--- src/rtl/uart_tx.sv ---
// uart_tx: 8N1 serial transmitter with a 16x oversampled baud tick.
// Optional even-parity bit enabled by defining UART_TX_PARITY_EN.
module uart_tx #(
  parameter int unsigned DBIT    = 8,
  parameter int unsigned SB_TICK = 16
) (
  input  logic        clk,
  input  logic        rst,
  input  logic        tx_start,
  input  logic [7:0]  data_out,
  input  logic [10:0] dvsr,
  output logic        tx,
  output logic        tx_done,
  output logic        tx_done_tick,
  output logic        tx_busy
);

  localparam int unsigned NW = (DBIT > 1) ? $clog2(DBIT) : 1;
  localparam int unsigned SW = (SB_TICK > 16) ? $clog2(SB_TICK) : 4;
  localparam logic [NW-1:0] N_LAST      = NW'(DBIT - 1);
  localparam logic [SW-1:0] S_BIT_LAST  = SW'(15);
  localparam logic [SW-1:0] S_STOP_LAST = SW'(SB_TICK - 1);

`ifdef UART_TX_PARITY_EN
  typedef enum logic [2:0] {IDLE, START, DATA, PARITY, STOP} state_t;
`else
  typedef enum logic [1:0] {IDLE, START, DATA, STOP} state_t;
`endif

  state_t          state_q, state_d;
  logic [10:0]     bcnt_q, bcnt_d;
  logic [SW-1:0]   s_q, s_d;
  logic [NW-1:0]   n_q, n_d;
  logic [7:0]      b_q, b_d;
  logic            tx_q, tx_d;
  logic            accept;
  logic            s_tick;
`ifdef UART_TX_PARITY_EN
  logic            par_q, par_d;
`endif

  assign s_tick = (bcnt_q == dvsr);

  // Next-state, datapath updates and registered line level
  always_comb begin
    state_d      = state_q;
    s_d          = s_q;
    n_d          = n_q;
    b_d          = b_q;
    accept       = 1'b0;
    tx_done_tick = 1'b0;
`ifdef UART_TX_PARITY_EN
    par_d        = par_q;
`endif
    case (state_q)
      IDLE: begin
        if (tx_start) begin
          accept  = 1'b1;
          state_d = START;
          b_d     = data_out;
          s_d     = '0;
          n_d     = '0;
`ifdef UART_TX_PARITY_EN
          par_d   = ^data_out;
`endif
        end
      end
      START: begin
        if (s_tick) begin
          if (s_q == S_BIT_LAST) begin
            s_d     = '0;
            state_d = DATA;
          end else begin
            s_d = s_q + 1'b1;
          end
        end
      end
      DATA: begin
        if (s_tick) begin
          if (s_q == S_BIT_LAST) begin
            s_d = '0;
            b_d = b_q >> 1;
            if (n_q == N_LAST) begin
`ifdef UART_TX_PARITY_EN
              state_d = PARITY;
`else
              state_d = STOP;
`endif
            end else begin
              n_d = n_q + 1'b1;
            end
          end else begin
            s_d = s_q + 1'b1;
          end
        end
      end
`ifdef UART_TX_PARITY_EN
      PARITY: begin
        if (s_tick) begin
          if (s_q == S_BIT_LAST) begin
            s_d     = '0;
            state_d = STOP;
          end else begin
            s_d = s_q + 1'b1;
          end
        end
      end
`endif
      STOP: begin
        if (s_tick) begin
          if (s_q == S_STOP_LAST) begin
            tx_done_tick = 1'b1;
            s_d          = '0;
            state_d      = IDLE;
          end else begin
            s_d = s_q + 1'b1;
          end
        end
      end
      default: state_d = IDLE;
    endcase

    // Restarting the baud counter on acceptance aligns bit timing to the start bit
    if (accept || s_tick) begin
      bcnt_d = '0;
    end else begin
      bcnt_d = bcnt_q + 11'd1;
    end

    // Line level follows the next state so tx changes on the same edge as the state
    case (state_d)
      IDLE:    tx_d = 1'b1;
      START:   tx_d = 1'b0;
      DATA:    tx_d = b_d[0];
`ifdef UART_TX_PARITY_EN
      PARITY:  tx_d = par_d;
`endif
      STOP:    tx_d = 1'b1;
      default: tx_d = 1'b1;
    endcase
  end

  // State and datapath registers with synchronous reset
  always_ff @(posedge clk) begin
    if (rst) begin
      state_q <= IDLE;
      bcnt_q  <= '0;
      s_q     <= '0;
      n_q     <= '0;
      b_q     <= '0;
      tx_q    <= 1'b1;
`ifdef UART_TX_PARITY_EN
      par_q   <= 1'b0;
`endif
    end else begin
      state_q <= state_d;
      bcnt_q  <= bcnt_d;
      s_q     <= s_d;
      n_q     <= n_d;
      b_q     <= b_d;
      tx_q    <= tx_d;
`ifdef UART_TX_PARITY_EN
      par_q   <= par_d;
`endif
    end
  end

  assign tx      = tx_q;
  assign tx_done = (state_q == IDLE);
  assign tx_busy = ~tx_done;

endmodule
--- config.mk ---
export PLATFORM = ihp-sg13g2
export DESIGN_NAME = uart_tx
export DESIGN_NICKNAME = d
export VERILOG_FILES = /design/src/rtl/uart_tx.sv
export SDC_FILE = /design/constraint.sdc
export NUM_CORES = 1
export LEC_CHECK = 0
export BUFFER_PORTS_ARGS = -buffer_cell sg13g2_buf_2
export CAP_MARGIN = 20
export CORE_MARGIN = 30
export CORE_UTILIZATION = 51
export DETAILED_ROUTE_END_ITERATION = 8
export PLACE_DENSITY = 0.84
export SETUP_SLACK_MARGIN = 0.2
export SLEW_MARGIN = 20
export SYNTH_ARGS = -nofsm -noshare
export SYNTH_HDL_FRONTEND = slang
export SYNTH_SLANG_ARGS = --single-unit
export TNS_END_PERCENT = 30
--- constraint.sdc ---
create_clock -name clk -period 1.3 [get_ports clk]
set_input_delay 0.195 -clock clk [delete_from_list [all_inputs] [get_ports clk]]
set_output_delay 0.195 -clock clk [all_outputs]
set_load 0.03 [all_outputs]
==> results by group <==
Cells and area
  – Filler cells: approximately 220
  – Register Area: 1440 sq um
  – Fin area: 3940 sq um
  – ANT cells: 0
  – NumNets Final: 291
  – Synth-to-Final Area Change: 42.0%
  – Fraction of layout cells with a size suffix above 1: 34.7%
  – Multi-input gate area in the final layout: 1440 sq um

Timing
  – Final min period: 1460 ps
  – Final setup vio count: 27
  – Max-fanout violation count: 0
  – Worst Tran Pin Value: between 200 and 250 ps
  – Fin. Hold Viols: 0
  – Fmax achieved: roughly 700 MHz
  – Setup TNS: -1190 ps
  – RSZ-0062 raised after global routing: true
  – Tcrit/Tclk final: 113%
  – Clk_skew: approximately 3.3 ps
  – Final worst slack: -163 ps
  – Max-slew violation count: 0
  – Slew HR: 91.2%

Power
  – Overall power: 1.92 mW
  – Power density over cell area: 486 nW/um^2
  – Max VDD drop: 6.67 mV
  – Leakage: around 110 nW

Floorplanning
  – Chip width: 134 um
  – Rows: 19
  – Core Area: 5270 sq um
  – Tap Cells: 0
  – I/O pins: 26
  – Die ar.: about 18000 sq um
  – Initial Util: 52.6%
  – Die Y-Extent: 134 um

Yosys
  – Mean area per synthesized cell: around 17 sq um
  – Most frequent cell after synthesis: dfrbpq_1
  – Sequential cell area fraction in the yosys report: 51.2%
  – Dominant cell type by area after synthesis: dfrbpq_1
  – Synth area leaders: dfrbpq_1, xnor2_1, a21oi_1
  – Post-synthesis cell count: 166
  – Post-synthesis cell area: 2780 sq um
  – Synth top area share: 51.2%
  – Post-synthesis sequential element count: 29
  – Synth Flop Type: dfrbpq_1
  – Top cells by count, synth: dfrbpq_1, nor2_1, xnor2_1
  – Synth warn: 1
  – Synth unique cells: 27

Detailed routing
  – First drt pass iteration count: 5
  – Wl on Metal2: 3440 um
  – Total number of vias: 1512
  – Routed WL per cell: about 22 um
  – Antenna Nets Post-Route: 0
  – Via density per instance: ~5.5
  – DR WL Metal3: between 2000 and 2500 um
  – Detailed-route DRC error count: 0
  – Initial DRC count: 75
  – Final wirelength: 5960 um
  – Metal4 routed WL: 269 um

Clock network
  – Cts bufs inserted: 9
  – Clock tree buffer depth: 2
  – Post-CTS Hold Fix Bufs: 0
  – CTS tree: done
  – Worst skew pair latency: 220 ps
  – # H-tree levels: 3
  – Clock Sinks: 29
  – Root Driver: buf_4
  – Clock transition at the registers of the reported paths: about 40 ps

Place
  – Estimated wirelength of the detail-placed design: ~4100 um
  – # port buffers: 25
  – Global placement routability congestion: 0.471
  – Placed cell areas: 3410 sq um
  – Setup slack at placement: -70.9 ps

Global routing
  – GRT Total Usage: 4.55%
  – Largest net degree at the start of global routing: 9
  – Vias in the first global route: 1446
  – First-pass GRT wire length: 8920 um
  – Gr ovfl total: 0
  – Initial antenna violation count: 0

Flow run
  – Total of max-cap violations: 0

Hold path
  – Hold Crit Class: primary input to register

Run status
  – Failing checks: negative setup slack
  – Status: complete, but fails checks

Worst setup path
  – CP Launch Type: register
  – CP Capture Type: register
  – WP data arrival: 1550 ps
  – WS Path Type: register to register
  – CP max FO: 2
  – CP required: 1390 ps
[sequential cells by signal, summed over array words and instances, names as in the netlist]
name and count:
tx 1, b_q 8, n_q 3, state_q 2, s_q 4, bcnt_q 11
[per-stage QoR]
stage,util (%),hold WS (ps),cells
floorplan,-,272,194
global placement,64.7,289,242
global route,74.8,153,274
detailed placement,64.7,293,242
finish,74.8,173,274
CTS,72.6,159,267
[cells in the final DEF, fill, tap and decap left out, drive strengths merged]
cell type | Yosys | final
nor2 | 17 | 17
a21oi | 13 | 13
dfrbpq | 29 | 29
xor2 | 8 | 8
a22oi | 8 | 8
xnor2 | 16 | 16
or2 | 5 | 5
nand3 | 6 | 6
nand4 | 8 | 8
inv | 10 | 13
nor3 | 5 | 5
nand2 | 15 | 15
o21ai | 1 | 1
and2 | 6 | 6
nand2b | 1 | 1
or4 | 1 | 1
and3 | 1 | 1
and4 | 1 | 1
tiehi | 1 | 29
a21o | 1 | 1
buf | 5 | 82
a221oi | 1 | 1
or3 | 2 | 2
nor4 | 5 | 5
[path summary, 6_finish.rpt]
check / start / to / slack, ps / cells past startpoint
worst max-delay path: bcnt_q[3]$_SDFF_PP0_ / tx$_SDFF_PP1_ / -160 / 9
worst min-delay path: data_out[7] / b_q[7]$_SDFFE_PP0P_ / 170 / 3
worst max register to register: bcnt_q[3]$_SDFF_PP0_ / tx$_SDFF_PP1_ / -160 / 9
worst min register to register: b_q[2]$_SDFFE_PP0P_ / b_q[2]$_SDFFE_PP0P_ / 300 / 2
[area by class of cell]
cell class              count  area share (%)
multi-input cells         121            36.5
flip-flops and latches     29            36.4
repair buffers             69            15.9
tie cells                  29            5.34
clock buffers              13            4.05
inverters                  10            1.38
clock inverters             3           0.414
[metal layers]
metal	vias up	share of wire, %	GRT usage [%]
Metal1	776	-	-
Metal3	49	38	6.01
Metal4	3	4.5	0
Metal2	684	58	13.0
Metal5	-	0.084	0
[power by group]
| part | internal, mW | switching, mW | total, mW |
|---|---|---|---|
| sequential | 1.23 | 0.00975 | 1.24 |
| clock | 0.294 | 0.228 | 0.522 |
| combinational | 0.0652 | 0.0872 | 0.152 |
| total | 1.59 | 0.325 | 1.92 |
[worst max-delay path, cell delays in order (launching register included)]
cell	delay [ps]
dfrbpq_2	190
xnor2_1	100
buf_1	90
nand4_1	210
buf_1	120
buf_2	80
or3_2	170
nor4_2	200
nor4_2	90
a22oi_1	70
[kinds of logic (layout without fill, tap and decap cells)]
family	Yosys count	count (layout)	synth area share, %
other cells	1	29	0.261
xor+xnor	24	24	12.6
compound gates	24	24	8.68
buf+inv	15	95	3.27
flops	29	29	51.2
simple gates	73	73	24.1
[timing repair]
item                                    in CTS  in global routing
setup buffers                                9                  7
pin swaps                                   44                 19
gates resized for setup                     38                 14
endpoints found under the setup margin      30                 30
No activity file was read; power rests on OpenSTA's default activity.
